This run uses the IHP SG13G2 PDK with a modified .lib file. The gates' delay, capacitance and power values were changed, so the results differ from those of the original IHP SG13G2. The other PDK files (.lef, .gds, wire RC) are unchanged.

File: src/rtl/linear_led_sequencer_if.sv
// linear_led_sequencer_if
//   Pixel stream between the LED sequencer and the LED driver.
//   pixel_rgb   : current pixel {R,G,B}, 3*CH_W bits
//   pixel_valid : pixel_rgb holds a pixel of the frame
//   pixel_ready : driver accepts the presented pixel this cycle
//   pixel_last  : presented pixel is the final pixel of the frame
//   master = sequencer side, slave = driver side.
interface linear_led_sequencer_if #(
  parameter int CH_W = 8
);
  logic [3*CH_W-1:0] pixel_rgb;
  logic              pixel_valid;
  logic              pixel_ready;
  logic              pixel_last;

  modport master (
    output pixel_rgb,
    output pixel_valid,
    output pixel_last,
    input  pixel_ready
  );

  modport slave (
    input  pixel_rgb,
    input  pixel_valid,
    input  pixel_last,
    output pixel_ready
  );
endinterface

File: src/rtl/linear_led_sequencer.sv
// linear_led_sequencer
//   Expands one colour per bin and an LED count per bin into a serial
//   stream of exactly LEDS pixels per frame. Bins are emitted in index
//   order, each repeated led_counts[i] times; once all bins are used up
//   the stream is black, and pattern positions at or beyond LEDS are
//   never reached, so oversized count sums truncate the last bins.
//
//   Optional feature macro: LINEAR_LED_SEQ_ROTATE_EN
//     When defined, each completed frame advances a rotation offset by
//     rot_step (mod LEDS) and the next frame starts at that pattern
//     position after a silent SEEK phase. When undefined the offset is
//     always 0, SEEK does not exist and rot_step is ignored.
//
//   Ports
//     clk, rst_n   : clock, asynchronous active-low reset
//     bin_rgb      : colour per bin, captured on frame_start
//     led_counts   : LED count per bin, captured on frame_start
//     rot_step     : rotation advance per frame (optional feature)
//     frame_start  : frame request, sampled only while idle
//     frame_busy   : high from capture until frame_done
//     frame_done   : one-cycle pulse when a frame completes
//     pix          : pixel stream (valid/ready/last), master side
module linear_led_sequencer #(
  parameter int LEDS    = 50,
  parameter int BIN_QTY = 12,
  parameter int CH_W    = 8,
  parameter int CW      = $clog2(LEDS+1)
) (
  input  logic                                clk,
  input  logic                                rst_n,
  input  logic [BIN_QTY-1:0][3*CH_W-1:0]      bin_rgb,
  input  logic [BIN_QTY-1:0][CW-1:0]          led_counts,
  input  logic [$clog2(LEDS)-1:0]             rot_step,
  input  logic                                frame_start,
  output logic                                frame_busy,
  output logic                                frame_done,
  linear_led_sequencer_if.master              pix
);

  localparam int PW = $clog2(LEDS);
  localparam int BW = $clog2(BIN_QTY+1);

  typedef enum logic [1:0] {
    IDLE   = 2'd0,
`ifdef LINEAR_LED_SEQ_ROTATE_EN
    SEEK   = 2'd1,
`endif
    STREAM = 2'd2,
    DONE   = 2'd3
  } state_t;

  state_t                         state_q, state_d;
  logic [BIN_QTY-1:0][3*CH_W-1:0] rgb_q, rgb_d;
  logic [BIN_QTY-1:0][CW-1:0]     cnt_q, cnt_d;
  logic [BW-1:0]                  bin_q, bin_d;
  logic [CW-1:0]                  rep_q, rep_d;
  logic [PW-1:0]                  pos_q, pos_d;
  logic [PW-1:0]                  ocnt_q, ocnt_d;
  logic                           busy_q, busy_d;
  logic                           done_q, done_d;
  logic                           valid_q, valid_d;

  logic [BW-1:0]                  eff_bin;
  logic [CW-1:0]                  eff_cnt;
  logic [3*CH_W-1:0]              pat_rgb;
  logic [BW-1:0]                  adv_bin;
  logic [CW-1:0]                  adv_rep;
  logic [PW-1:0]                  adv_pos;

`ifdef LINEAR_LED_SEQ_ROTATE_EN
  logic [PW-1:0]                  offset_q, offset_d;
  logic [PW-1:0]                  seek_q, seek_d;
  logic [PW-1:0]                  rot_eff;
  logic [PW:0]                    rot_sum;
`else
  logic                           unused_rot;
  assign unused_rot = ^rot_step;
`endif

  // bin_q may point at a zero-count bin; the effective bin is the first
  // nonzero bin at or after it, or BIN_QTY once all bins are exhausted.
  always_comb begin
    eff_bin = BW'(BIN_QTY);
    for (int i = BIN_QTY-1; i >= 0; i--) begin
      if (BW'(i) >= bin_q && cnt_q[i] != '0) eff_bin = BW'(i);
    end
    eff_cnt = '0;
    pat_rgb = '0;
    for (int i = 0; i < BIN_QTY; i++) begin
      if (eff_bin == BW'(i)) begin
        eff_cnt = cnt_q[i];
        pat_rgb = rgb_q[i];
      end
    end
  end

  // Pattern pointer one position ahead; wraps to position 0 after LEDS-1,
  // where the search above lands on the first nonzero bin again.
  always_comb begin
    adv_bin = eff_bin;
    adv_rep = rep_q + 1'b1;
    adv_pos = pos_q + 1'b1;
    if (pos_q == PW'(LEDS-1)) begin
      adv_bin = '0;
      adv_rep = '0;
      adv_pos = '0;
    end else if (eff_bin == BW'(BIN_QTY)) begin
      adv_rep = '0;
    end else if (rep_q + 1'b1 == eff_cnt) begin
      adv_bin = eff_bin + 1'b1;
      adv_rep = '0;
    end
  end

  // Frame control: capture, optional seek, stream, done pulse.
  always_comb begin
    state_d = state_q;
    rgb_d   = rgb_q;
    cnt_d   = cnt_q;
    bin_d   = bin_q;
    rep_d   = rep_q;
    pos_d   = pos_q;
    ocnt_d  = ocnt_q;
    busy_d  = busy_q;
    done_d  = 1'b0;
    valid_d = valid_q;
`ifdef LINEAR_LED_SEQ_ROTATE_EN
    offset_d = offset_q;
    seek_d   = seek_q;
    rot_eff  = ({1'b0, rot_step} >= (PW+1)'(LEDS)) ? '0 : rot_step;
    rot_sum  = {1'b0, offset_q} + {1'b0, rot_eff};
    if (rot_sum >= (PW+1)'(LEDS)) rot_sum = rot_sum - (PW+1)'(LEDS);
`endif
    case (state_q)
      IDLE: begin
        if (frame_start) begin
          rgb_d  = bin_rgb;
          cnt_d  = led_counts;
          bin_d  = '0;
          rep_d  = '0;
          pos_d  = '0;
          ocnt_d = '0;
          busy_d = 1'b1;
`ifdef LINEAR_LED_SEQ_ROTATE_EN
          if (offset_q != '0) begin
            state_d = SEEK;
            seek_d  = offset_q;
          end else begin
            state_d = STREAM;
            valid_d = 1'b1;
          end
`else
          state_d = STREAM;
          valid_d = 1'b1;
`endif
        end
      end
`ifdef LINEAR_LED_SEQ_ROTATE_EN
      SEEK: begin
        bin_d  = adv_bin;
        rep_d  = adv_rep;
        pos_d  = adv_pos;
        seek_d = seek_q - 1'b1;
        if (seek_q == PW'(1)) begin
          state_d = STREAM;
          valid_d = 1'b1;
        end
      end
`endif
      STREAM: begin
        if (valid_q && pix.pixel_ready) begin
          bin_d = adv_bin;
          rep_d = adv_rep;
          pos_d = adv_pos;
          if (ocnt_q == PW'(LEDS-1)) begin
            state_d = DONE;
            valid_d = 1'b0;
            done_d  = 1'b1;
          end else begin
            ocnt_d = ocnt_q + 1'b1;
          end
        end
      end
      DONE: begin
        busy_d  = 1'b0;
        state_d = IDLE;
`ifdef LINEAR_LED_SEQ_ROTATE_EN
        offset_d = rot_sum[PW-1:0];
`endif
      end
      default: begin
        state_d = IDLE;
        valid_d = 1'b0;
        busy_d  = 1'b0;
      end
    endcase
  end

  // All state resets asynchronously, so a reset mid-frame drops the
  // stream at once and no frame_done follows.
  always_ff @(posedge clk or negedge rst_n) begin
    if (!rst_n) begin
      state_q <= IDLE;
      rgb_q   <= '0;
      cnt_q   <= '0;
      bin_q   <= '0;
      rep_q   <= '0;
      pos_q   <= '0;
      ocnt_q  <= '0;
      busy_q  <= 1'b0;
      done_q  <= 1'b0;
      valid_q <= 1'b0;
`ifdef LINEAR_LED_SEQ_ROTATE_EN
      offset_q <= '0;
      seek_q   <= '0;
`endif
    end else begin
      state_q <= state_d;
      rgb_q   <= rgb_d;
      cnt_q   <= cnt_d;
      bin_q   <= bin_d;
      rep_q   <= rep_d;
      pos_q   <= pos_d;
      ocnt_q  <= ocnt_d;
      busy_q  <= busy_d;
      done_q  <= done_d;
      valid_q <= valid_d;
`ifdef LINEAR_LED_SEQ_ROTATE_EN
      offset_q <= offset_d;
      seek_q   <= seek_d;
`endif
    end
  end

  // The pixel is only driven while valid so idle/reset outputs read 0.
  assign pix.pixel_valid = valid_q;
  assign pix.pixel_rgb   = valid_q ? pat_rgb : '0;
  assign pix.pixel_last  = valid_q && (ocnt_q == PW'(LEDS-1));
  assign frame_busy      = busy_q;
  assign frame_done      = done_q;

endmodule

File: src/flat_wrapper.sv
// flat-port wrapper written by rule: the top's interface ports become plain ports
module linear_led_sequencer_flat 
#(
  parameter int LEDS    = 50,
  parameter int BIN_QTY = 12,
  parameter int CH_W    = 8,
  parameter int CW      = $clog2(LEDS+1)
)
  (clk, rst_n, bin_rgb, led_counts, rot_step, frame_start, frame_busy, frame_done, pix_pixel_rgb, pix_pixel_valid, pix_pixel_last, pix_pixel_ready);
  linear_led_sequencer_if #(.CH_W(CH_W)) pix_i ();
  input  logic clk;
  input  logic rst_n;
  input  logic [BIN_QTY-1:0][3*CH_W-1:0] bin_rgb;
  input  logic [BIN_QTY-1:0][CW-1:0] led_counts;
  input  logic [$clog2(LEDS)-1:0] rot_step;
  input  logic frame_start;
  output logic frame_busy;
  output logic frame_done;
  output wire logic [$bits(pix_i.pixel_rgb)-1:0] pix_pixel_rgb;
  output wire logic [$bits(pix_i.pixel_valid)-1:0] pix_pixel_valid;
  output wire logic [$bits(pix_i.pixel_last)-1:0] pix_pixel_last;
  input wire logic [$bits(pix_i.pixel_ready)-1:0] pix_pixel_ready;
  assign pix_pixel_rgb = pix_i.pixel_rgb;
  assign pix_pixel_valid = pix_i.pixel_valid;
  assign pix_pixel_last = pix_i.pixel_last;
  assign pix_i.pixel_ready = pix_pixel_ready;
  linear_led_sequencer #(.LEDS(LEDS), .BIN_QTY(BIN_QTY), .CH_W(CH_W), .CW(CW)) u_core (.clk(clk), .rst_n(rst_n), .bin_rgb(bin_rgb), .led_counts(led_counts), .rot_step(rot_step), .frame_start(frame_start), .frame_busy(frame_busy), .frame_done(frame_done), .pix(pix_i));
endmodule
File: config.mk
export PLATFORM = ihp-sg13g2
export DESIGN_NAME = linear_led_sequencer_flat
export DESIGN_NICKNAME = d
export VERILOG_FILES = /design/src/rtl/linear_led_sequencer_if.sv /design/src/rtl/linear_led_sequencer.sv /design/src/flat_wrapper.sv
export SDC_FILE = /design/constraint.sdc
export NUM_CORES = 1
export LEC_CHECK = 0
export CAP_MARGIN = 15
export CORE_ASPECT_RATIO = 1.75
export CORE_MARGIN = 20
export CORE_UTILIZATION = 55
export CTS_CLUSTER_DIAMETER = 50
export DETAILED_ROUTE_END_ITERATION = 8
export DONT_BUFFER_PORTS = 1
export HOLD_SLACK_MARGIN = 0.12
export LIB_FILES = /design/modified/sg13g2_stdcell_typ_1p20V_25C.lib
export PLACE_DENSITY = 0.76
export SYNTH_ARGS = -nofsm -noshare
export SYNTH_HDL_FRONTEND = slang
export SYNTH_SLANG_ARGS = --single-unit
File: constraint.sdc
create_clock -name clk -period 4.7 [get_ports clk]
set_input_delay 0.47 -clock clk [delete_from_list [all_inputs] [get_ports clk]]
set_output_delay 0.47 -clock clk [all_outputs]
set_load 0.03 [all_outputs]
File: ihp-sg13g2_excerpts/config.mk
# From ihp-sg13g2/config.mk (excerpt)
# A value set with ?= is a default, which the design's own settings replace.
export DONT_USE_CELLS += \
sg13g2_lgcp_1 \
sg13g2_sighold \
sg13g2_slgcp_1 \
sg13g2_dfrbp_2
export IO_PLACER_V ?= Metal2
export IO_PLACER_H ?= Metal3
export CORE_MARGIN ?= 17.5
export PLACE_DENSITY ?= 0.65
export MIN_ROUTING_LAYER    ?= Metal2
export MAX_ROUTING_LAYER    ?= Metal5
File: ihp-sg13g2_excerpts/tech.lef
# From ihp-sg13g2/lef/sg13g2_tech.lef (excerpt)
LAYER Metal2
  TYPE ROUTING ;
  DIRECTION VERTICAL ;
  PITCH 0.48 ;
  WIDTH 0.20 ;
END Metal2
LAYER Metal3
  TYPE ROUTING ;
  DIRECTION HORIZONTAL ;
  PITCH 0.42 ;
  WIDTH 0.20 ;
END Metal3
LAYER Metal4
  TYPE ROUTING ;
  DIRECTION VERTICAL ;
  PITCH 0.48 ;
  WIDTH 0.20 ;
END Metal4
LAYER Metal5
  TYPE ROUTING ;
  DIRECTION HORIZONTAL ;
  PITCH 0.42 ;
  WIDTH 0.20 ;
END Metal5
# From ihp-sg13g2/lef/sg13g2_stdcell.lef (excerpt)
SITE CoreSite
  CLASS CORE ;
  SIZE 0.48 BY 3.78 ;
END CoreSite
File: ihp-sg13g2_excerpts/setRC.tcl
# From ihp-sg13g2/setRC.tcl (excerpt)
# kohm/um and pF/um, for estimates until the routed wires are extracted.
set_layer_rc -layer Metal2 -resistance 2.53519E-03 -capacitance 1.69121E-04
set_layer_rc -layer Metal3 -resistance 1.54329E-03 -capacitance 1.82832E-04
set_layer_rc -layer Metal4 -resistance 6.31424E-04 -capacitance 1.66454E-04
set_layer_rc -layer Metal5 -resistance 6.84051E-04 -capacitance 8.57431E-05
set_wire_rc -signal -resistance 2.07259E-03 -capacitance 1.73072E-04
set_wire_rc -clock -resistance 2.48603E-03 -capacitance 1.44812E-04
File: ihp-sg13g2_excerpts/modified/cells.lib
/* modified .lib (not the original values) */
/* Excerpt of the modified library that the flow read. It holds, for a selection of cell families,
   the type with the most instances after synthesis of run 1. It also covers part of the worst setup
   path after synthesis of run 1. Delay tables are given for some arcs of that path, cut to the rows
   and columns near its slews and loads. Where several tables fit an arc's edges, the slowest sets
   its delay; tables that set no delay on this path are left out. Further tables are examples, with
   their first few index points only. Other cells, attributes and tables are omitted. */
/* /design/modified/sg13g2_stdcell_typ_1p20V_25C.lib (modified) */
library (sg13g2_stdcell_typ_1p20V_25C) {
  delay_model : table_lookup;
  capacitive_load_unit (1,pf);
  leakage_power_unit : "1pW";
  time_unit : "1ns";
  voltage_unit : "1V";
  input_threshold_pct_fall : 50;
  input_threshold_pct_rise : 50;
  nom_voltage : 1.2;
  output_threshold_pct_fall : 50;
  output_threshold_pct_rise : 50;
  slew_lower_threshold_pct_fall : 20;
  slew_lower_threshold_pct_rise : 20;
  slew_upper_threshold_pct_fall : 80;
  slew_upper_threshold_pct_rise : 80;
  power_lut_template (POWER_7x7ds1) {
    variable_1 : input_transition_time;
    variable_2 : total_output_net_capacitance;
  }
  lu_table_template (TIMING_DELAY_7x7ds1) {
    variable_1 : input_net_transition;
    variable_2 : total_output_net_capacitance;
  }
  power_lut_template (passive_POWER_7x1ds1) {
    variable_1 : input_transition_time;
  }
  cell (sg13g2_a221oi_1) {
    area : 14.5152;
    pin (Y) {
      direction : "output";
      function : "!((A1*A2)+(B1*B2)+C1)";
      timing () {
        related_pin : "A2";
        timing_sense : negative_unate;
        timing_type : combinational;
        when : "(A1 * !B1 * !B2 * !C1)";
        cell_fall (TIMING_DELAY_7x7ds1) {
          index_1 ("0.0186, 0.0966, 0.174");
          index_2 ("0.001, 0.0234, 0.039");
          values ( \
            "0.0491303, 0.13823, 0.196551", \
            "0.0786701, 0.171468, 0.230012", \
            "0.0997459, 0.201207, 0.261466" \
          );
        }
      }
    }
    pin (A1) {
      direction : "input";
      capacitance : 0.00207658;
    }
    pin (A2) {
      direction : "input";
      capacitance : 0.00210173;
    }
    pin (B1) {
      direction : "input";
      capacitance : 0.00204717;
    }
    pin (B2) {
      direction : "input";
      capacitance : 0.00211441;
    }
    pin (C1) {
      direction : "input";
      capacitance : 0.00199913;
    }
  }
  cell (sg13g2_a22oi_1) {
    area : 10.8486;
    cell_leakage_power : 187.468;
    pin (Y) {
      direction : "output";
      function : "!((A1*A2)+(B1*B2))";
      internal_power () {
        related_pin : "B2";
        rise_power (POWER_7x7ds1) {
          index_1 ("0.0186, 0.0966, 0.174");
          index_2 ("0.001, 0.0234, 0.039");
          values ( \
            "0.00292965, 0.00320629, 0.00319294", \
            "0.00262985, 0.00295029, 0.00301869", \
            "0.00268918, 0.00292832, 0.00291866" \
          );
        }
      }
    }
    pin (A1) {
      direction : "input";
      capacitance : 0.00217253;
    }
    pin (A2) {
      direction : "input";
      capacitance : 0.00216698;
    }
    pin (B1) {
      direction : "input";
      capacitance : 0.00212651;
    }
    pin (B2) {
      direction : "input";
      capacitance : 0.00211077;
    }
  }
  cell (sg13g2_and2_1) {
    area : 9.072;
    cell_leakage_power : 156.875;
    pin (X) {
      direction : "output";
      function : "(A*B)";
      timing () {
        related_pin : "B";
        timing_sense : positive_unate;
        timing_type : combinational;
        cell_fall (TIMING_DELAY_7x7ds1) {
          index_1 ("0.0186, 0.0966");
          index_2 ("0.001, 0.0234, 0.039");
          values ( \
            "0.064517, 0.123863, 0.160669", \
            "0.102234, 0.162768, 0.199725" \
          );
        }
      }
    }
    pin (A) {
      direction : "input";
      capacitance : 0.00177979;
    }
    pin (B) {
      direction : "input";
      capacitance : 0.00177528;
    }
  }
  cell (sg13g2_buf_1) {
    area : 7.2576;
    cell_leakage_power : 81.6346;
    pin (X) {
      direction : "output";
      function : "A";
    }
    pin (A) {
      direction : "input";
      capacitance : 0.00176544;
    }
  }
  cell (sg13g2_buf_4) {
    area : 14.5152;
    pin (X) {
      direction : "output";
      function : "A";
      timing () {
        related_pin : "A";
        timing_sense : positive_unate;
        timing_type : combinational;
        cell_fall (TIMING_DELAY_7x7ds1) {
          index_1 ("0.0186, 0.0966, 0.174");
          index_2 ("0.001, 0.0936, 0.156");
          values ( \
            "0.0586979, 0.119047, 0.152335", \
            "0.0938544, 0.155152, 0.188587", \
            "0.117053, 0.180312, 0.213717" \
          );
        }
      }
    }
    pin (A) {
      direction : "input";
      capacitance : 0.00288768;
    }
  }
  cell (sg13g2_dfrbpq_1) {
    area : 48.9888;
    cell_leakage_power : 439.044;
    pin (Q) {
      direction : "output";
      function : "IQ";
      timing () {
        related_pin : "CLK";
        timing_sense : non_unate;
        timing_type : rising_edge;
        cell_fall (TIMING_DELAY_7x7ds1) {
          index_1 ("0.0186, 0.0966, 0.174");
          index_2 ("0.001, 0.0234");
          values ( \
            "0.194399, 0.263489", \
            "0.241786, 0.311035", \
            "0.273643, 0.342855" \
          );
        }
      }
    }
    pin (CLK) {
      direction : "input";
      capacitance : 0.00196647;
      internal_power () {
        rise_power (passive_POWER_7x1ds1) {
          index_1 ("0.0186, 0.0966, 0.174");
          values ( \
            "0.0131457, 0.012686, 0.0127174" \
          );
        }
      }
    }
    pin (D) {
      direction : "input";
      capacitance : 0.00100793;
    }
    pin (RESET_B) {
      direction : "input";
      capacitance : 0.00361153;
    }
    ff (IQ,IQN) {
      clear : "RESET_B'";
      clocked_on : "CLK";
      next_state : "D";
    }
  }
  cell (sg13g2_inv_1) {
    area : 5.4432;
    cell_leakage_power : 58.593;
    pin (Y) {
      direction : "output";
      function : "!(A)";
      timing () {
        related_pin : "A";
        timing_sense : negative_unate;
        timing_type : combinational;
        cell_rise (TIMING_DELAY_7x7ds1) {
          index_1 ("0.0186, 0.0966, 0.174");
          index_2 ("0.001, 0.0234");
          values ( \
            "0.0185082, 0.0764072", \
            "0.0358501, 0.114641", \
            "0.0445134, 0.144927" \
          );
        }
      }
    }
    pin (A) {
      direction : "input";
      capacitance : 0.00217926;
    }
  }
  cell (sg13g2_mux2_1) {
    area : 18.144;
    cell_leakage_power : 275.9;
    pin (X) {
      direction : "output";
      function : "(!S*A0)+(S*A1)";
      internal_power () {
        related_pin : "S";
        rise_power (POWER_7x7ds1) {
          index_1 ("0.0186, 0.0966, 0.174");
          index_2 ("0.001, 0.0234, 0.039");
          values ( \
            "0.00717065, 0.00747132, 0.00749305", \
            "0.00709849, 0.00738392, 0.00743005", \
            "0.00707384, 0.00730334, 0.007352" \
          );
        }
      }
    }
    pin (A0) {
      direction : "input";
      capacitance : 0.00258591;
    }
    pin (A1) {
      direction : "input";
      capacitance : 0.00268269;
    }
    pin (S) {
      direction : "input";
      capacitance : 0.00469679;
    }
  }
  cell (sg13g2_mux2_2) {
    area : 19.9584;
    pin (X) {
      direction : "output";
      function : "(!S*A0)+(S*A1)";
      timing () {
        related_pin : "S";
        timing_sense : negative_unate;
        timing_type : combinational;
        when : "(A0 * !A1)";
        cell_fall (TIMING_DELAY_7x7ds1) {
          index_1 ("0.0966, 0.174");
          index_2 ("0.001, 0.0468, 0.078");
          values ( \
            "0.243579, 0.342925, 0.390604", \
            "0.270426, 0.369528, 0.417417" \
          );
        }
      }
    }
    pin (A0) {
      direction : "input";
      capacitance : 0.00257803;
    }
    pin (A1) {
      direction : "input";
      capacitance : 0.002674;
    }
    pin (S) {
      direction : "input";
      capacitance : 0.00468923;
    }
  }
  cell (sg13g2_nand2_1) {
    area : 7.2576;
    cell_leakage_power : 111.306;
    pin (Y) {
      direction : "output";
      function : "!(A*B)";
      timing () {
        related_pin : "B";
        timing_sense : negative_unate;
        timing_type : combinational;
        cell_rise (TIMING_DELAY_7x7ds1) {
          index_1 ("0.0186, 0.0966, 0.174");
          index_2 ("0.001, 0.0234, 0.039");
          values ( \
            "0.0330989, 0.112796, 0.16692", \
            "0.0652957, 0.166841, 0.222516", \
            "0.0824224, 0.210125, 0.271816" \
          );
        }
      }
    }
    pin (A) {
      direction : "input";
      capacitance : 0.00222217;
    }
    pin (B) {
      direction : "input";
      capacitance : 0.00229315;
    }
  }
  cell (sg13g2_nor2_1) {
    area : 7.2576;
    cell_leakage_power : 105.313;
    pin (Y) {
      direction : "output";
      function : "!(A+B)";
    }
    pin (A) {
      direction : "input";
      capacitance : 0.00264539;
    }
    pin (B) {
      direction : "input";
      capacitance : 0.00253958;
    }
  }
  cell (sg13g2_nor3_2) {
    area : 16.3296;
    pin (Y) {
      direction : "output";
      function : "!(A+B+C)";
      timing () {
        related_pin : "A";
        timing_sense : negative_unate;
        timing_type : combinational;
        cell_rise (TIMING_DELAY_7x7ds1) {
          index_1 ("0.0186, 0.0966");
          index_2 ("0.001, 0.0468");
          values ( \
            "0.061442, 0.241571", \
            "0.0835036, 0.265646" \
          );
        }
      }
    }
    pin (A) {
      direction : "input";
      capacitance : 0.00501093;
    }
    pin (B) {
      direction : "input";
      capacitance : 0.00500407;
    }
    pin (C) {
      direction : "input";
      capacitance : 0.00484751;
    }
  }
  cell (sg13g2_o21ai_1) {
    area : 9.072;
    cell_leakage_power : 103.845;
    pin (Y) {
      direction : "output";
      function : "!((A1+A2)*B1)";
      timing () {
        related_pin : "A2";
        timing_sense : negative_unate;
        timing_type : combinational;
        cell_rise (TIMING_DELAY_7x7ds1) {
          index_1 ("0.0186, 0.0966");
          index_2 ("0.001, 0.0234");
          values ( \
            "0.0672564, 0.248819", \
            "0.101082, 0.289791" \
          );
        }
      }
    }
    pin (A1) {
      direction : "input";
      capacitance : 0.00313554;
    }
    pin (A2) {
      direction : "input";
      capacitance : 0.00310676;
    }
    pin (B1) {
      direction : "input";
      capacitance : 0.00298496;
    }
  }
  cell (sg13g2_or2_1) {
    area : 9.072;
    cell_leakage_power : 141.321;
    pin (X) {
      direction : "output";
      function : "(A+B)";
    }
    pin (A) {
      direction : "input";
      capacitance : 0.00180219;
    }
    pin (B) {
      direction : "input";
      capacitance : 0.0016769;
    }
  }
  cell (sg13g2_or4_1) {
    area : 14.5152;
    pin (X) {
      direction : "output";
      function : "(A+B+C+D)";
      timing () {
        related_pin : "A";
        timing_sense : positive_unate;
        timing_type : combinational;
        cell_fall (TIMING_DELAY_7x7ds1) {
          index_1 ("0.0186, 0.0966");
          index_2 ("0.001, 0.0234");
          values ( \
            "0.273898, 0.401739", \
            "0.31239, 0.4402" \
          );
        }
      }
    }
    pin (A) {
      direction : "input";
      capacitance : 0.00188913;
    }
    pin (B) {
      direction : "input";
      capacitance : 0.00182292;
    }
    pin (C) {
      direction : "input";
      capacitance : 0.001799;
    }
    pin (D) {
      direction : "input";
      capacitance : 0.00173907;
    }
  }
  cell (sg13g2_xnor2_1) {
    area : 14.5152;
    cell_leakage_power : 188.924;
    pin (Y) {
      direction : "output";
      function : "!(A^B)";
    }
    pin (A) {
      direction : "input";
      capacitance : 0.0053407;
    }
    pin (B) {
      direction : "input";
      capacitance : 0.00483389;
    }
  }
  cell (sg13g2_xor2_1) {
    area : 14.5152;
    pin (X) {
      direction : "output";
      function : "(A^B)";
      timing () {
        related_pin : "B";
        timing_sense : non_unate;
        timing_type : combinational;
        cell_rise (TIMING_DELAY_7x7ds1) {
          index_1 ("0.0186, 0.0966, 0.174");
          index_2 ("0.001, 0.0234");
          values ( \
            "0.0775917, 0.282", \
            "0.118131, 0.331559", \
            "0.141319, 0.373361" \
          );
        }
      }
    }
    pin (A) {
      direction : "input";
      capacitance : 0.00545801;
    }
    pin (B) {
      direction : "input";
      capacitance : 0.00487883;
    }
  }
}
# results with the modified .lib
; The excerpt's cells in the synthesized netlist of run 1
[synth_cell_usage]
columns = cell_type, n, total_area_um2
row1 = dfrbpq_1, 387, 18958.7
row2 = mux2_1, 385, 6985.4
row3 = buf_1, 122, 885.4
row4 = nand2_1, 93, 675.0
row5 = a22oi_1, 91, 987.2
row6 = nor2_1, 44, 319.3
row7 = a221oi_1, 39, 566.1
row8 = o21ai_1, 37, 335.7
row9 = and2_1, 26, 235.9
row10 = buf_4, 18, 261.3
row11 = inv_1, 18, 98.0
row12 = or2_1, 12, 108.9
row13 = xnor2_1, 6, 87.1
row14 = or4_1, 5, 72.6
row15 = xor2_1, 4, 58.1
row16 = nor3_2, 2, 32.7
row17 = mux2_2, 1, 20.0
row18 = other types (18), 249, 2576.4
row19 = total, 1539, 33263.6

; Cell delays on the worst setup path before layout of run 1
; No wires, ideal clock.
[synth_path_start]
kind = register to register
launch_clk_at_ns = 0.0000
[synth_path_arcs]
columns = cell_type, arc, edge_in_out, in_slew_ns, load_pF, arc_delay_ns
row1 = dfrbpq_1, CLK->Q, rise->fall, 0.0000, 0.0062, 0.1992
row2 = or4_1, A->X, fall->fall, 0.0371, 0.0053, 0.3076
row3 = o21ai_1, A2->Y, fall->rise, 0.0728, 0.0021, 0.1002
row4 = a221oi_1, A2->Y, rise->fall, 0.0760, 0.0019, 0.0745
row5 = or4_1, A->X, fall->fall, 0.0572, 0.0028, 0.3030
row6 = buf_4, A->X, fall->fall, 0.0608, 0.0123, 0.0851
row7 = a21o_1, A1->X, fall->fall, 0.0245, 0.0028, 0.0884
row8 = buf_4, A->X, fall->fall, 0.0244, 0.0105, 0.0675
row9 = and2_1, B->X, fall->fall, 0.0221, 0.0028, 0.0709
row10 = buf_4, A->X, fall->fall, 0.0216, 0.0158, 0.0697
row11 = nand2_1, B->Y, fall->rise, 0.0256, 0.0024, 0.0411
row12 = nand4_1, D->Y, rise->fall, 0.0310, 0.0048, 0.1467
row13 = xor2_1, B->X, fall->rise, 0.1184, 0.0047, 0.1611
row14 = mux2_2, S->X, rise->fall, 0.1088, 0.0123, 0.2723
row15 = nor3_2, A->Y, fall->rise, 0.0639, 0.0030, 0.0822
row16 = buf_4, A->X, rise->rise, 0.0513, 0.0200, 0.0977
row17 = mux2_1, S->X, rise->fall, 0.0361, 0.0029, 0.1912
row18 = o21ai_1, A2->Y, fall->rise, 0.0447, 0.0010, 0.0786
[synth_path_end]
arrival_time_ns = 2.4371
required_time_ns = 4.5374
path_slack_ns = 2.1004

# results with the modified .lib
==> tab_implementation.tex, run 1 <==
\begin{tabular}{lr}
\hline
Metric & Value \\
\hline
\multicolumn{2}{l}{\textbf{Route}} \\
\quad First-iteration detailed-routing DRC count & 912 \\
\quad DRC violation count after routing & 0 \\
\quad Drt via density & 7.76 \\
\quad Vias post-DR & 12.2k \\
\quad Total iterations of the first detailed-routing run & 4 \\
\quad Overall routed net length & 74700 um \\
\quad Detailed-route wire length per cell & roughly 48 um \\
\quad Antenna-violating nets left & 0 \\
\multicolumn{2}{l}{\textbf{Synthesis}} \\
\quad Mapped Nets & approximately 1.9k \\
\quad Part of the Yosys area used for sequential elements & $\sim$57\% \\
\quad Number of storage elements in the synthesis netlist & 387 \\
\quad Warnings, synthesis & 1 \\
\quad Average instance area after synthesis & 21.6 um2 \\
\quad Share of Yosys cell area claimed by the top area cell type & between 50 and 60\% \\
\quad Mapped cell area & roughly 0.033 mm2 \\
\quad Synth Instances & approximately 1.5k \\
\quad Synth top area cells & sg13g2\_dfrbpq\_1 (57\%), sg13g2\_mux2\_1 (21\%), sg13g2\_a22oi\_1 (3.0\%), sg13g2\_buf\_1 (2.7\%), sg13g2\_nand2\_1 (2.0\%) \\
\quad Synth area leader & sg13g2\_dfrbpq\_1 \\
\quad Count of cell types in the netlist & 35 \\
\multicolumn{2}{l}{\textbf{CTS}} \\
\quad Latest clock arrival within the worst-skew pair & about 0.25 ns \\
\quad Root cell of the clock tree & sg13g2\_buf\_16 \\
\quad Maximum buffer depth of the clock tree & 3 \\
\quad Number of buffers inserted during clock tree synthesis & $\sim$60 \\
\quad Reg clk slew, reported paths & $\sim$0.02 ns \\
\quad CTS Sinks & around 390 \\
\quad TritonCTS clock tree & built \\
\quad Number of hold-repair buffers added at the cts stage & 0 \\
\quad CTS H-tree depth & 3 \\
\quad Setup fix buffers added after clock tree synthesis & 0 \\
\quad Resize count post-CTS & 0 \\
\multicolumn{2}{l}{\textbf{Placement}} \\
\quad Placed Instances & $\sim$1.5k \\
\quad Placed cell area & between 0.03 and 0.04 mm2 \\
\quad RD Place Congestion & roughly 0.61 \\
\quad IO buf count & 0 \\
\quad Detailed-placement wirelength estimate & between 50000 and 60000 um \\
\quad Pre-CTS WS & between 1 and 1.5 ns \\
\multicolumn{2}{l}{\textbf{Global route}} \\
\quad Initial antenna violation count & 0 \\
\quad Total track usage & between 10\% and 20\% \\
\quad Number of global-route vias before repair & roughly 13k \\
\quad Total congestion overflow after global routing & 0 \\
\quad Largest net degree at the start of global routing & roughly 390 \\
\quad First-pass GRT wire length & 106000 um \\
\multicolumn{2}{l}{\textbf{Power}} \\
\quad Pwr Total & 8.08 mW \\
\quad Max rail drop VDD & approximately 2600 uV \\
\quad Reported leakage power & approximately 1400 nW \\
\quad Total power per unit cell area & about 230 mW/mm2 \\
\multicolumn{2}{l}{\textbf{Finish}} \\
\quad Net count reported at finish & 1931 \\
\quad Final Instance Area & 0.0357 mm2 \\
\quad Post-layout util & between 50\% and 60\% \\
\quad Number of antenna cells inserted & 0 \\
\quad Ratio of cells with drive above 1 in the final layout & 5.10\% \\
\quad Area growth, synth to finish & 7.36\% \\
\quad Fin cells & 1569 \\
\multicolumn{2}{l}{\textbf{Floorplan}} \\
\quad Die span in y & approximately 370 um \\
\quad Number of top-level pins & between 300 and 400 \\
\quad Well tap count & 0 \\
\quad Full die area & slightly above 0.08 mm2 \\
\quad X dimension of the die & 226 um \\
\quad Number of standard-cell rows in the floorplan & 85 \\
\quad Effective utilization at floorplan & between 50\% and 60\% \\
\quad Core region area & roughly 0.060 mm2 \\
\multicolumn{2}{l}{\textbf{STA}} \\
\quad Final worst path period share & roughly 80\% \\
\quad Normalized max-slew margin & about four fifths \\
\quad Achievable Freq & between 200 and 300 MHz \\
\quad Number of max-fanout violations in the final report & 0 \\
\quad Worst Tran Pin Value & roughly 0.52 ns \\
\quad Period minus WS final & about 3.7 ns \\
\quad Summed negative setup slack over all endpoints & 0 ns \\
\quad Final-report max-slew violation count & 0 \\
\quad Total setup violations reported at the end of the flow & 0 \\
\quad Number of hold-slack violations in the final timing report & 0 \\
\quad Unrepaired setup endpoints after global routing & no \\
\quad Hold\_ws & between 0.3 and 0.4 ns \\
\quad Worst Slack Setup Final & $\sim$1.0 ns \\
\quad Skew final & approximately 0.0074 ns \\
\multicolumn{2}{l}{\textbf{Setup path}} \\
\quad Required time of the critical path & between 4 and 5 ns \\
\quad Largest fanout on the critical path & 8 \\
\quad Worst reg2reg path startpoint & u\_core.cnt\_q[27]\$\_DFFE\_PN0P\_ \\
\quad Critical Path Sink Type & output pin \\
\quad Internal reg-to-reg setup slack & 1.18 ns \\
\quad CP startpoint kind & flip-flop \\
\quad Start point of the critical path & u\_core.cnt\_q[63]\$\_DFFE\_PN0P\_ \\
\quad Setup CP Type & reg -> out \\
\quad Data arrival time of the critical path & about 3.2 ns \\
\multicolumn{2}{l}{\textbf{Status}} \\
\quad Result of the run & finished, final reports clean \\
\multicolumn{2}{l}{\textbf{Worst hold path}} \\
\quad Hold wc startpoint & u\_core.state\_q[0]\$\_DFFE\_PN0P\_ \\
\quad Path class of the lowest-slack min-delay path & reg -> reg \\
\multicolumn{2}{l}{\textbf{Job}} \\
\quad \# Max-Cap Violations & 0 \\
\hline
\end{tabular}
kinds of logic (layout without fill, tap and decap cells):
group,after synthesis,after routing,share of synthesized area [%]
XOR/XNOR,10,10,0.436
AO/OA/AOI/OAI,225,225,7.37
flip-flops,387,387,57.0
buffers and inverters,177,207,4.54
multiplexers,386,386,21.1
AND/OR/NAND/NOR,354,354,9.59
worst max-delay path, stage by stage (launching register included):
cell	delay [ns]
sg13g2_dfrbpq_1	0.23
sg13g2_or4_1	0.35
sg13g2_o21ai_1	0.13
sg13g2_a221oi_1	0.09
sg13g2_or4_1	0.42
sg13g2_a21oi_1	0.33
sg13g2_buf_1	0.25
sg13g2_buf_1	0.30
sg13g2_mux2_1	0.28
sg13g2_a221oi_1	0.13
sg13g2_nand3_1	0.21
sg13g2_a21oi_1	0.10
sg13g2_nor2b_1	0.11
registers in the layout, summed over array words and instances, names as in the netlist:
name                    count
u_core.bin_q                4
u_core.cnt_q               72
u_core.frame_busy           1
u_core.frame_done           1
u_core.ocnt_q               6
u_core.pix.pixel_valid      1
u_core.pos_q                6
u_core.rep_q                6
u_core.rgb_q              288
u_core.state_q              2
metal layers:
layer	wire length, um	track usage (%)	up-vias
Metal1	-	-	5905
Metal2	36200	28.2	5808
Metal3	34200	18.7	456
Metal4	4260	1.14	6
Metal5	30	0	-
layout by cell type, fill, tap and decap left out, types with 17 or more instances in the layout:
| cell type | synthesis | final |
|---|---|---|
| sg13g2_dfrbpq_1 | 387 | 387 |
| sg13g2_nand2_1 | 93 | 93 |
| sg13g2_a22oi_1 | 91 | 91 |
| sg13g2_inv_1 | 18 | 18 |
| sg13g2_mux2_1 | 385 | 385 |
| sg13g2_a221oi_1 | 39 | 39 |
| sg13g2_nor2b_1 | 26 | 26 |
| sg13g2_buf_16 | 1 | 65 |
| sg13g2_and2_1 | 26 | 26 |
| sg13g2_buf_1 | 122 | 119 |
| sg13g2_nand4_1 | 17 | 17 |
| sg13g2_o21ai_1 | 37 | 37 |
| sg13g2_a21oi_1 | 48 | 48 |
| sg13g2_nor2_1 | 44 | 44 |
| sg13g2_nand3_1 | 68 | 68 |
path summary, 6_finish.rpt:
kind,depth (start not counted),endpoint
max in group asynchronous,0,u_core.rgb_q[244]$_DFFE_PN0P_
hold reg to reg,1,u_core.frame_busy$_DFFE_PN0P_
min in group asynchronous,0,u_core.frame_done$_DFF_PN0_
setup reg to reg,13,u_core.bin_q[1]$_DFFE_PN0P_
setup / recovery,12,pix_pixel_rgb[11]
hold / removal,1,u_core.frame_busy$_DFFE_PN0P_
layout make-up:
cell class / instances / area [um2]
fill: 2802 / 23800
clock buffer: 66 / 2960
clock inverter: 3 / 32.7
timing repair buffer: 120 / 873
inverter: 18 / 98.0
multi-input combinational: 975 / 12800
sequential: 387 / 19000
cells in the mapped netlist:
cell type        instances
sg13g2_dfrbpq_1        387
sg13g2_mux2_1          385
sg13g2_buf_1           122
sg13g2_nand2_1          93
sg13g2_a22oi_1          91
sg13g2_nand3_1          68
sg13g2_a21oi_1          48
sg13g2_nor2_1           44
sg13g2_a221oi_1         39
sg13g2_o21ai_1          37
sg13g2_and2_1           26
sg13g2_nor2b_1          26
sg13g2_buf_4            18
sg13g2_inv_1            18
sg13g2_nand4_1          17
sg13g2_buf_2            14
sg13g2_nor3_1           14
sg13g2_nor4_1           14
sg13g2_or2_1            12
sg13g2_a21o_1           10
sg13g2_and3_1            8
sg13g2_nand2b_1          7
sg13g2_or3_1             6
sg13g2_xnor2_1           6
sg13g2_or4_1             5
sg13g2_buf_8             4
sg13g2_nor4_2            4
sg13g2_xor2_1            4
sg13g2_nand3b_1          3
sg13g2_and4_1            2
sg13g2_nor2_2            2
sg13g2_nor3_2            2
sg13g2_and3_2            1
sg13g2_buf_16            1
sg13g2_mux2_2            1
power breakdown:
part | internal, mW | switching, mW | total (mW)
Combinational | 0 | 0 | 0.000200
Sequential | 5.30 | 0 | 5.30
Clock | 1.98 | 0.808 | 2.79
Note: power is estimated with default switching activity, not from simulation.
==> run 2: changes to the inputs <==
--- a/config.mk
+++ b/config.mk
@@ -5,6 +5,7 @@
 export SDC_FILE = /design/constraint.sdc
 export NUM_CORES = 1
 export LEC_CHECK = 0
+export ABC_AREA = 1
 export CAP_MARGIN = 15
 export CORE_ASPECT_RATIO = 1.75
 export CORE_MARGIN = 20
==> constraint.sdc (replaced) <==
create_clock -name clk -period 3.6 [get_ports clk]
set_input_delay 0.36 -clock clk [delete_from_list [all_inputs] [get_ports clk]]
set_output_delay 0.36 -clock clk [all_outputs]
set_load 0.03 [all_outputs]
# results with the modified .lib
==> tab_implementation.tex, run 2 <==
\begin{tabular}{lr}
\hline
Metric & Value \\
\hline
\multicolumn{2}{l}{\textbf{STA}} \\
\quad Number of hold-slack violations in the final timing report & 0 (unchanged) \\
\quad Total setup violations reported at the end of the flow & 0 (unchanged) \\
\quad Worst Tran Pin Value & 0.680 ns (+0.158 ns) \\
\quad Worst Slack Setup Final & 0.283 ns (-0.763 ns) \\
\quad Unrepaired setup endpoints after global routing & no \\
\quad Summed negative setup slack over all endpoints & 0 ns (unchanged) \\
\quad Achievable Freq & between 300 and 400 MHz \\
\quad Skew final & 0.00596 ns (-0.00147 ns) \\
\quad Normalized max-slew margin & 72.9\% (-6.3 points) \\
\quad Period minus WS final & around 3.3 ns \\
\quad Number of max-fanout violations in the final report & 0 (unchanged) \\
\quad Final-report max-slew violation count & 0 (unchanged) \\
\quad Final worst path period share & 92.1\% \\
\multicolumn{2}{l}{\textbf{Job}} \\
\quad \# Max-Cap Violations & 0 (unchanged) \\
\multicolumn{2}{l}{\textbf{Finish}} \\
\quad Net count reported at finish & 2291 (+19\%) \\
\quad Area growth, synth to finish & 8.50\% \\
\quad Number of antenna cells inserted & 0 (unchanged) \\
\quad Final Instance Area & 0.0366 mm2 (+2.5\%) \\
\quad Ratio of cells with drive above 1 in the final layout & 8.17\% (+3.1 points) \\
\quad Register with the highest flop count & u\_core.rgb\_q \\
\quad Commonest cells after routing, fill and taps aside & sg13g2\_dfrbpq\_1 (387), sg13g2\_nor2\_1 (311), sg13g2\_mux2\_1 (237), sg13g2\_inv\_1 (210), sg13g2\_a21oi\_1 (202) \\
\quad Most common cell after layout, fill and taps aside & sg13g2\_dfrbpq\_1 \\
\quad Max reg flops & 288 (unchanged) \\
\quad Largest registers ranked by flip-flop count & u\_core.rgb\_q (288), u\_core.cnt\_q (72) \\
\multicolumn{2}{l}{\textbf{Synthesis}} \\
\quad Count of cell types in the netlist & 36 (+2.9\%) \\
\quad Synth area leader & sg13g2\_dfrbpq\_1 \\
\quad Number of storage elements in the synthesis netlist & 387 (unchanged) \\
\quad Top post-synthesis cells by count & sg13g2\_dfrbpq\_1 (387), sg13g2\_nor2\_1 (311), sg13g2\_mux2\_1 (237), sg13g2\_inv\_1 (210), sg13g2\_a21oi\_1 (202) \\
\quad Mapped Nets & 2207 (+16\%) \\
\quad Prevailing post-synth register cell & sg13g2\_dfrbpq\_1 \\
\quad Part of the Yosys area used for sequential elements & 56.2\% (-0.80 points) \\
\quad Most repeated cell in the gate-level netlist after synthesis & sg13g2\_dfrbpq\_1 \\
\quad Synth Instances & 1837 (+19\%) \\
\quad Share of Yosys cell area claimed by the top area cell type & 56.2\% (-0.80 points) \\
\quad Average instance area after synthesis & 18.4 um2 (-15\%) \\
\quad Mapped cell area & 0.0337 mm2 (+1.4\%) \\
\quad Warnings, synthesis & 1 (unchanged) \\
\quad Synth top area cells & sg13g2\_dfrbpq\_1 (56\%), sg13g2\_mux2\_1 (13\%), sg13g2\_nor2\_1 (6.7\%), sg13g2\_a21oi\_1 (5.4\%), sg13g2\_inv\_1 (3.4\%) \\
\multicolumn{2}{l}{\textbf{Placement}} \\
\quad Placed cell area & 0.0335 mm2 (+2.5\%) \\
\quad Pre-CTS WS & 0.532 ns (-0.729 ns) \\
\quad Detailed-placement wirelength estimate & 65000 um (+11\%) \\
\quad IO buf count & 0 (unchanged) \\
\quad RD Place Congestion & 0.604 (-0.35\%) \\
\multicolumn{2}{l}{\textbf{CTS}} \\
\quad Setup fix buffers added after clock tree synthesis & 0 (unchanged) \\
\quad Latest clock arrival within the worst-skew pair & 0.25 ns (about the same) \\
\quad TritonCTS clock tree & built \\
\quad Root cell of the clock tree & sg13g2\_buf\_16 \\
\quad Resize count post-CTS & 0 (unchanged) \\
\quad Maximum buffer depth of the clock tree & 3 (unchanged) \\
\quad Reg clk slew, reported paths & 0.02 ns (about the same) \\
\quad CTS Sinks & 387 (unchanged) \\
\quad CTS H-tree depth & 3 (unchanged) \\
\quad Number of buffers inserted during clock tree synthesis & 60 (+1.7\%) \\
\quad Number of hold-repair buffers added at the cts stage & 0 (unchanged) \\
\multicolumn{2}{l}{\textbf{Route}} \\
\quad First-iteration detailed-routing DRC count & 1159 (+27\%) \\
\quad Detail Route Metal4 WL & 5440 um (+28\%) \\
\quad DRC violation count after routing & 0 (unchanged) \\
\quad Overall routed net length & 81600 um (+9.3\%) \\
\quad DR WL Metal3 & 36600 um (+7.0\%) \\
\quad Drt via density & 7.12 (-8.2\%) \\
\quad Max layer used & Metal5 \\
\quad Total iterations of the first detailed-routing run & 5 (+1) \\
\quad Vias post-DR & 13.8k (+13\%) \\
\quad Wire length the detailed router placed on Metal2 & 39600 um (+9.3\%) \\
\quad Detailed-route wire length per cell & 42.2 um (-11\%) \\
\quad Antenna-violating nets left & 0 (unchanged) \\
\multicolumn{2}{l}{\textbf{Setup path}} \\
\quad Required time of the critical path & 3.24 ns (-0.99 ns) \\
\quad Count of cells along the worst register-to-register path & 22 (+9) \\
\quad Worst reg2reg path startpoint & u\_core.cnt\_q[32]\$\_DFFE\_PN0P\_ \\
\quad Worst stage delay on the critical path & 0.33 ns (-0.09 ns) \\
\quad Setup CP Type & reg -> out \\
\quad Slowest-stage cell, CP & sg13g2\_nor3\_2 \\
\quad Largest fanout on the critical path & 8 (unchanged) \\
\quad Internal reg-to-reg setup slack & 0.88 ns (-0.30 ns) \\
\quad CP cell instances & nor4\_1 -> a21oi\_1 -> nor2\_1 -> nor2b\_1 -> nor2b\_1 -> nor2\_2 -> inv\_4 -> nor3\_2 -> buf\_1 -> buf\_1 -> buf\_1 -> a22oi\_1 -> nand3\_1 -> nor3\_1 -> a21oi\_1 \\
\quad CP most frequent cell & sg13g2\_buf\_1 \\
\quad Data arrival time of the critical path & 2.96 ns (-0.22 ns) \\
\quad Critical Path Sink Type & output pin \\
\quad Crit Reg-Reg Endpoint & u\_core.bin\_q[2]\$\_DFFE\_PN0P\_ \\
\quad CP startpoint kind & flip-flop \\
\multicolumn{2}{l}{\textbf{Global route}} \\
\quad Total track usage & 12.6\% (+0.83 points) \\
\quad Total congestion overflow after global routing & 0 (unchanged) \\
\quad Initial antenna violation count & 0 (unchanged) \\
\quad Largest net degree at the start of global routing & 388 (unchanged) \\
\quad First-pass GRT wire length & 114000 um (+7.8\%) \\
\quad Number of global-route vias before repair & 13.6k (+7.4\%) \\
\multicolumn{2}{l}{\textbf{Worst hold path}} \\
\quad Hold wc startpoint & bin\_rgb[260] \\
\quad Worst Hold Path EP & u\_core.rgb\_q[260]\$\_DFFE\_PN0P\_ \\
\quad Path class of the lowest-slack min-delay path & in -> reg \\
\quad Number of cells on the worst hold path & 2 (+1) \\
\multicolumn{2}{l}{\textbf{Power}} \\
\quad Reported leakage power & 1370 nW (-0.14\%) \\
\quad Max rail drop VDD & 4730 uV (+84\%) \\
\quad Pwr Total & 17.4 mW (+110\%) \\
\quad Total power per unit cell area & 474 mW/mm2 (+110\%) \\
\multicolumn{2}{l}{\textbf{Floorplan}} \\
\quad Number of standard-cell rows in the floorplan & 85 (unchanged) \\
\quad Die span in y & 368 um (+0.63\%) \\
\quad Number of top-level pins & 398 (unchanged) \\
\quad Well tap count & 0 (unchanged) \\
\quad X dimension of the die & 227 um (+0.58\%) \\
\quad Full die area & 0.0835 mm2 (+1.2\%) \\
\quad Core region area & 0.0600 mm2 (+0.78\%) \\
\quad Effective utilization at floorplan & 56.2\% (+0.35 points) \\
\multicolumn{2}{l}{\textbf{Status}} \\
\quad Result of the run & finished, final reports clean \\
\hline
\end{tabular}
## run 2: layer usage
metal   track usage, %  up-vias
Metal1               -     6660
Metal2            30.8     6543
Metal3            19.5      562
Metal4            1.18        6
Metal5               0        -
## run 2: layout make-up
type	instances	area (um2)
Clock inverter	3	29.0
Sequential cell	387	19000
Multi-Input combinational cell	1095	12100
Fill cell	2852	23400
Timing Repair Buffer	146	1080
Inverter	231	1380
Clock buffer	71	3030
## run 2: kinds of logic after synthesis
kind of cell | Yosys count | synth area share [%]
mux | 237 | 12.7
compound gates | 322 | 9.96
flops | 387 | 56.2
xor+xnor | 3 | 0.129
buf+inv | 355 | 7.86
simple gates | 533 | 13.1
## run 2: critical path: cells and delay by family, from the launching register on
kind,cells,cell delay [ns]
compound gates,3,0.49
buf+inv,4,0.70
simple gates,8,1.28
flops,1,0.24
## run 2: power by group
group          switching, mW  internal, mW  total (mW)
Combinational           1.57          1.10        2.68
Clock                   1.07          2.63        3.71
Sequential             0.681          10.3        11.0
## run 2: how the worst max path moves through the flow
| stage | start | end | slack (ns) | cells after the start |
|---|---|---|---|---|
| 3_3_place_gp | u_core.cnt_q[50]$_DFFE_PN0P_ | pix_pixel_rgb[20] | 0.49 | 19 |
| 6_report | u_core.cnt_q[32]$_DFFE_PN0P_ | pix_pixel_rgb[4] | 0.28 | 15 |
| 4_1_cts | u_core.cnt_q[50]$_DFFE_PN0P_ | pix_pixel_rgb[20] | 0.22 | 19 |
| 5_1_grt | u_core.cnt_q[50]$_DFFE_PN0P_ | pix_pixel_rgb[15] | 0.03 | 19 |
| 2_1_floorplan | u_core.bin_q[2]$_DFFE_PN0P_ | pix_pixel_rgb[19] | 1.55 | 22 |
| 3_5_place_dp | u_core.cnt_q[52]$_DFFE_PN0P_ | pix_pixel_rgb[20] | 0.53 | 19 |
## run 2: through the flow
stage / hold slack [ns] / utilization, % / instances
3_5_place_dp: 0.312 / 55.9 / 1859
3_3_place_gp: 0.308 / 55.9 / 1859
6_report: 0.220 / 61.0 / 1933
5_1_grt: 0.172 / 61.0 / 1933
4_1_cts: 0.181 / 61.0 / 1933
2_1_floorplan: 0.299 / - / 1837
==> run 3: changes to the inputs <==
--- a/config.mk
+++ b/config.mk
@@ -15,6 +15,7 @@
 export DONT_BUFFER_PORTS = 1
 export HOLD_SLACK_MARGIN = 0.12
 export LIB_FILES = /design/modified/sg13g2_stdcell_typ_1p20V_25C.lib
+export MAX_ROUTING_LAYER = Metal4
 export PLACE_DENSITY = 0.76
 export SYNTH_ARGS = -nofsm -noshare
 export SYNTH_HDL_FRONTEND = slang
# results with the modified .lib
==> tab_implementation.tex, run 3 (synthesis results as in run 2) <==
\begin{tabular}{lr}
\hline
Metric & Value \\
\hline
\multicolumn{2}{l}{\textbf{STA}} \\
\quad Final-report max-slew violation count & 0 (unchanged) \\
\quad Normalized max-slew margin & 71.2\% (-1.6 points) \\
\quad Period minus WS final & 3.33 ns (+0.0123 ns) \\
\quad Skew final & 0.00599 ns (+0.0000334 ns) \\
\quad Worst Tran Pin Value & 0.721 ns (+0.0410 ns) \\
\quad Final worst path period share & 92.5\% (+0.34 points) \\
\quad Number of hold-slack violations in the final timing report & 0 (unchanged) \\
\quad Hold\_ws & 0.220 ns (+0.000180 ns) \\
\quad Achievable Freq & 300 MHz (-0.37\%) \\
\quad Number of max-fanout violations in the final report & 0 (unchanged) \\
\quad Unrepaired setup endpoints after global routing & no \\
\quad Total setup violations reported at the end of the flow & 0 (unchanged) \\
\quad Summed negative setup slack over all endpoints & 0 ns (unchanged) \\
\multicolumn{2}{l}{\textbf{Setup path}} \\
\quad CP cell instances & nor4\_1 -> a21oi\_1 -> nor2\_1 -> nor2b\_1 -> nor2b\_1 -> nor2\_2 -> inv\_4 -> nor3\_2 -> buf\_1 -> buf\_1 -> buf\_1 -> a22oi\_1 -> nand3\_1 -> nor3\_1 -> a21oi\_1 \\
\quad Worst reg2reg path startpoint & u\_core.cnt\_q[17]\$\_DFFE\_PN0P\_ \\
\quad Setup CP Type & reg -> out \\
\quad Required time of the critical path & 3.24 ns (about the same) \\
\quad Slowest-stage cell, CP & sg13g2\_nor3\_2 \\
\quad Largest fanout on the critical path & 8 (unchanged) \\
\quad CP startpoint kind & flip-flop \\
\quad Data arrival time of the critical path & 2.97 ns (about the same) \\
\quad Cell class contributing the biggest share of worst-path delay & simple AND/OR/NAND/NOR gates \\
\quad Critical Path Sink Type & output pin \\
\quad Worst stage delay on the critical path & 0.33 ns (about the same) \\
\quad CP most frequent cell & sg13g2\_buf\_1 \\
\quad Start point of the critical path & u\_core.cnt\_q[32]\$\_DFFE\_PN0P\_ \\
\quad Sum of buffers and inverters on the critical path & 4 (unchanged) \\
\multicolumn{2}{l}{\textbf{CTS}} \\
\quad Reg clk slew, reported paths & 0.02 ns (about the same) \\
\quad TritonCTS clock tree & built \\
\quad CTS H-tree depth & 3 (unchanged) \\
\quad Resize count post-CTS & 0 (unchanged) \\
\quad Latest clock arrival within the worst-skew pair & 0.25 ns (about the same) \\
\quad Number of buffers inserted during clock tree synthesis & 60 (unchanged) \\
\quad Root cell of the clock tree & sg13g2\_buf\_16 \\
\quad Maximum buffer depth of the clock tree & 3 (unchanged) \\
\quad CTS Sinks & 387 (unchanged) \\
\quad Number of hold-repair buffers added at the cts stage & 0 (unchanged) \\
\quad Setup fix buffers added after clock tree synthesis & 0 (unchanged) \\
\multicolumn{2}{l}{\textbf{Floorplan}} \\
\quad Core region area & 0.0600 mm2 (unchanged) \\
\quad Full die area & 0.0835 mm2 (unchanged) \\
\quad Number of standard-cell rows in the floorplan & 85 (unchanged) \\
\quad X dimension of the die & 227 um (unchanged) \\
\quad Die span in y & 368 um (unchanged) \\
\quad Number of top-level pins & 398 (unchanged) \\
\quad Well tap count & 0 (unchanged) \\
\quad Effective utilization at floorplan & 56.2\% (unchanged) \\
\multicolumn{2}{l}{\textbf{Finish}} \\
\quad Ratio of cells with drive above 1 in the final layout & 8.17\% (unchanged) \\
\quad Register with the highest flop count & u\_core.rgb\_q \\
\quad Commonest cells after routing, fill and taps aside & sg13g2\_dfrbpq\_1 (387), sg13g2\_nor2\_1 (311), sg13g2\_mux2\_1 (237), sg13g2\_inv\_1 (210), sg13g2\_a21oi\_1 (202) \\
\quad Number of antenna cells inserted & 0 (unchanged) \\
\quad Net count reported at finish & 2291 (unchanged) \\
\quad Max reg flops & 288 (unchanged) \\
\quad Largest registers ranked by flip-flop count & u\_core.rgb\_q (288), u\_core.cnt\_q (72) \\
\quad Area growth, synth to finish & 8.50\% (unchanged) \\
\quad Most common cell after layout, fill and taps aside & sg13g2\_dfrbpq\_1 \\
\multicolumn{2}{l}{\textbf{Route}} \\
\quad Vias post-DR & 13.6k (-0.91\%) \\
\quad Antenna-violating nets left & 0 (unchanged) \\
\quad Overall routed net length & 81600 um (about the same) \\
\quad Wire length the detailed router placed on Metal2 & 39700 um (+0.17\%) \\
\quad Total iterations of the first detailed-routing run & 5 (unchanged) \\
\quad Drt via density & 7.06 (-0.91\%) \\
\quad DRC violation count after routing & 0 (unchanged) \\
\quad Detail Route Metal4 WL & 5350 um (-1.5\%) \\
\quad Detailed-route wire length per cell & 42.2 um (about the same) \\
\quad DR WL Metal3 & 36500 um (about the same) \\
\quad First-iteration detailed-routing DRC count & 1015 (-12\%) \\
\multicolumn{2}{l}{\textbf{Global route}} \\
\quad Number of global-route vias before repair & 13.7k (+0.75\%) \\
\quad Largest net degree at the start of global routing & 388 (unchanged) \\
\quad Initial antenna violation count & 0 (unchanged) \\
\quad Total track usage & 17.3\% (+4.8 points) \\
\quad First-pass GRT wire length & 115000 um (+0.28\%) \\
\quad Total congestion overflow after global routing & 0 (unchanged) \\
\multicolumn{2}{l}{\textbf{Worst hold path}} \\
\quad Path class of the lowest-slack min-delay path & in -> reg \\
\quad Hold wc startpoint & bin\_rgb[260] \\
\multicolumn{2}{l}{\textbf{Job}} \\
\quad \# Max-Cap Violations & 0 (unchanged) \\
\multicolumn{2}{l}{\textbf{Status}} \\
\quad Result of the run & finished, final reports clean \\
\multicolumn{2}{l}{\textbf{Placement}} \\
\quad RD Place Congestion & 0.760 (+26\%) \\
\quad IO buf count & 0 (unchanged) \\
\quad Detailed-placement wirelength estimate & 65000 um (unchanged) \\
\multicolumn{2}{l}{\textbf{Power}} \\
\quad Max rail drop VDD & 4770 uV (+0.81\%) \\
\quad Reported leakage power & 1370 nW (unchanged) \\
\quad Total power per unit cell area & 474 mW/mm2 (about the same) \\
\hline
\end{tabular}
run 3: cell counts in the layout (fill, tap and decap cells not counted):
No cell type changed its count.
run 3: path summary, 6_finish.rpt:
check | to | slack, ns | depth (start not counted)
setup reg to reg | u_core.bin_q[2]$_DFFE_PN0P_ | 0.83 | 15
setup / recovery | pix_pixel_rgb[4] | 0.27 | 15
max in group asynchronous | u_core.rgb_q[271]$_DFFE_PN0P_ | 2.84 | 0
min in group asynchronous | u_core.rgb_q[250]$_DFFE_PN0P_ | 0.26 | 0
hold reg to reg | u_core.rgb_q[27]$_DFFE_PN0P_ | 0.32 | 2
hold / removal | u_core.rgb_q[260]$_DFFE_PN0P_ | 0.22 | 2
run 3: metal layers:
metal,track usage [%],vias up,part of all wire (%)
Metal1,-,6656,-
Metal2,30.4,6436,49
Metal3,19.5,553,45
Metal4,1.57,0,6.6
Metal5,-,-,0
run 3: power breakdown:
part           switching [mW]  internal, mW
registers               0.676          10.3
logic                    1.57          1.10
clock network            1.07          2.63
run 3: stage by stage:
stage               std cells  util, %  total power [mW]  area (um2)  setup slack, ns
floorplan                1837        -              12.6       33700             1.55
detailed placement       1859     55.9              13.7       33500            0.532
finish                   1933     61.0              17.4       36600            0.270
CTS                      1933     61.0              17.4       36600            0.221
global route             1933     61.0              17.9       36600           0.0287
global placement         1859     55.9              13.5       33500            0.491
run 3: final cells by class:
class                           instances  area, um2
Multi-Input combinational cell       1095      12100
Clock inverter                          3       29.0
Fill cell                            2852      23400
Clock buffer                           71       3030
Sequential cell                       387      19000
Inverter                              231       1380
Timing Repair Buffer                  146       1080
run 3: worst reg2reg max path, stage by stage, from the launching register on:
cell	delay, ns
sg13g2_dfrbpq_1	0.25
sg13g2_nor4_1	0.17
sg13g2_a21oi_1	0.21
sg13g2_nor2_1	0.13
sg13g2_nand3_1	0.39
sg13g2_nor4_1	0.39
sg13g2_buf_1	0.22
sg13g2_a22oi_1	0.09
sg13g2_nand3_1	0.20
sg13g2_nor3_1	0.09
sg13g2_nor2_2	0.06
sg13g2_nand2_2	0.12
sg13g2_nor3_2	0.15
sg13g2_a21oi_1	0.09
sg13g2_a21oi_2	0.06
sg13g2_inv_2	0.02
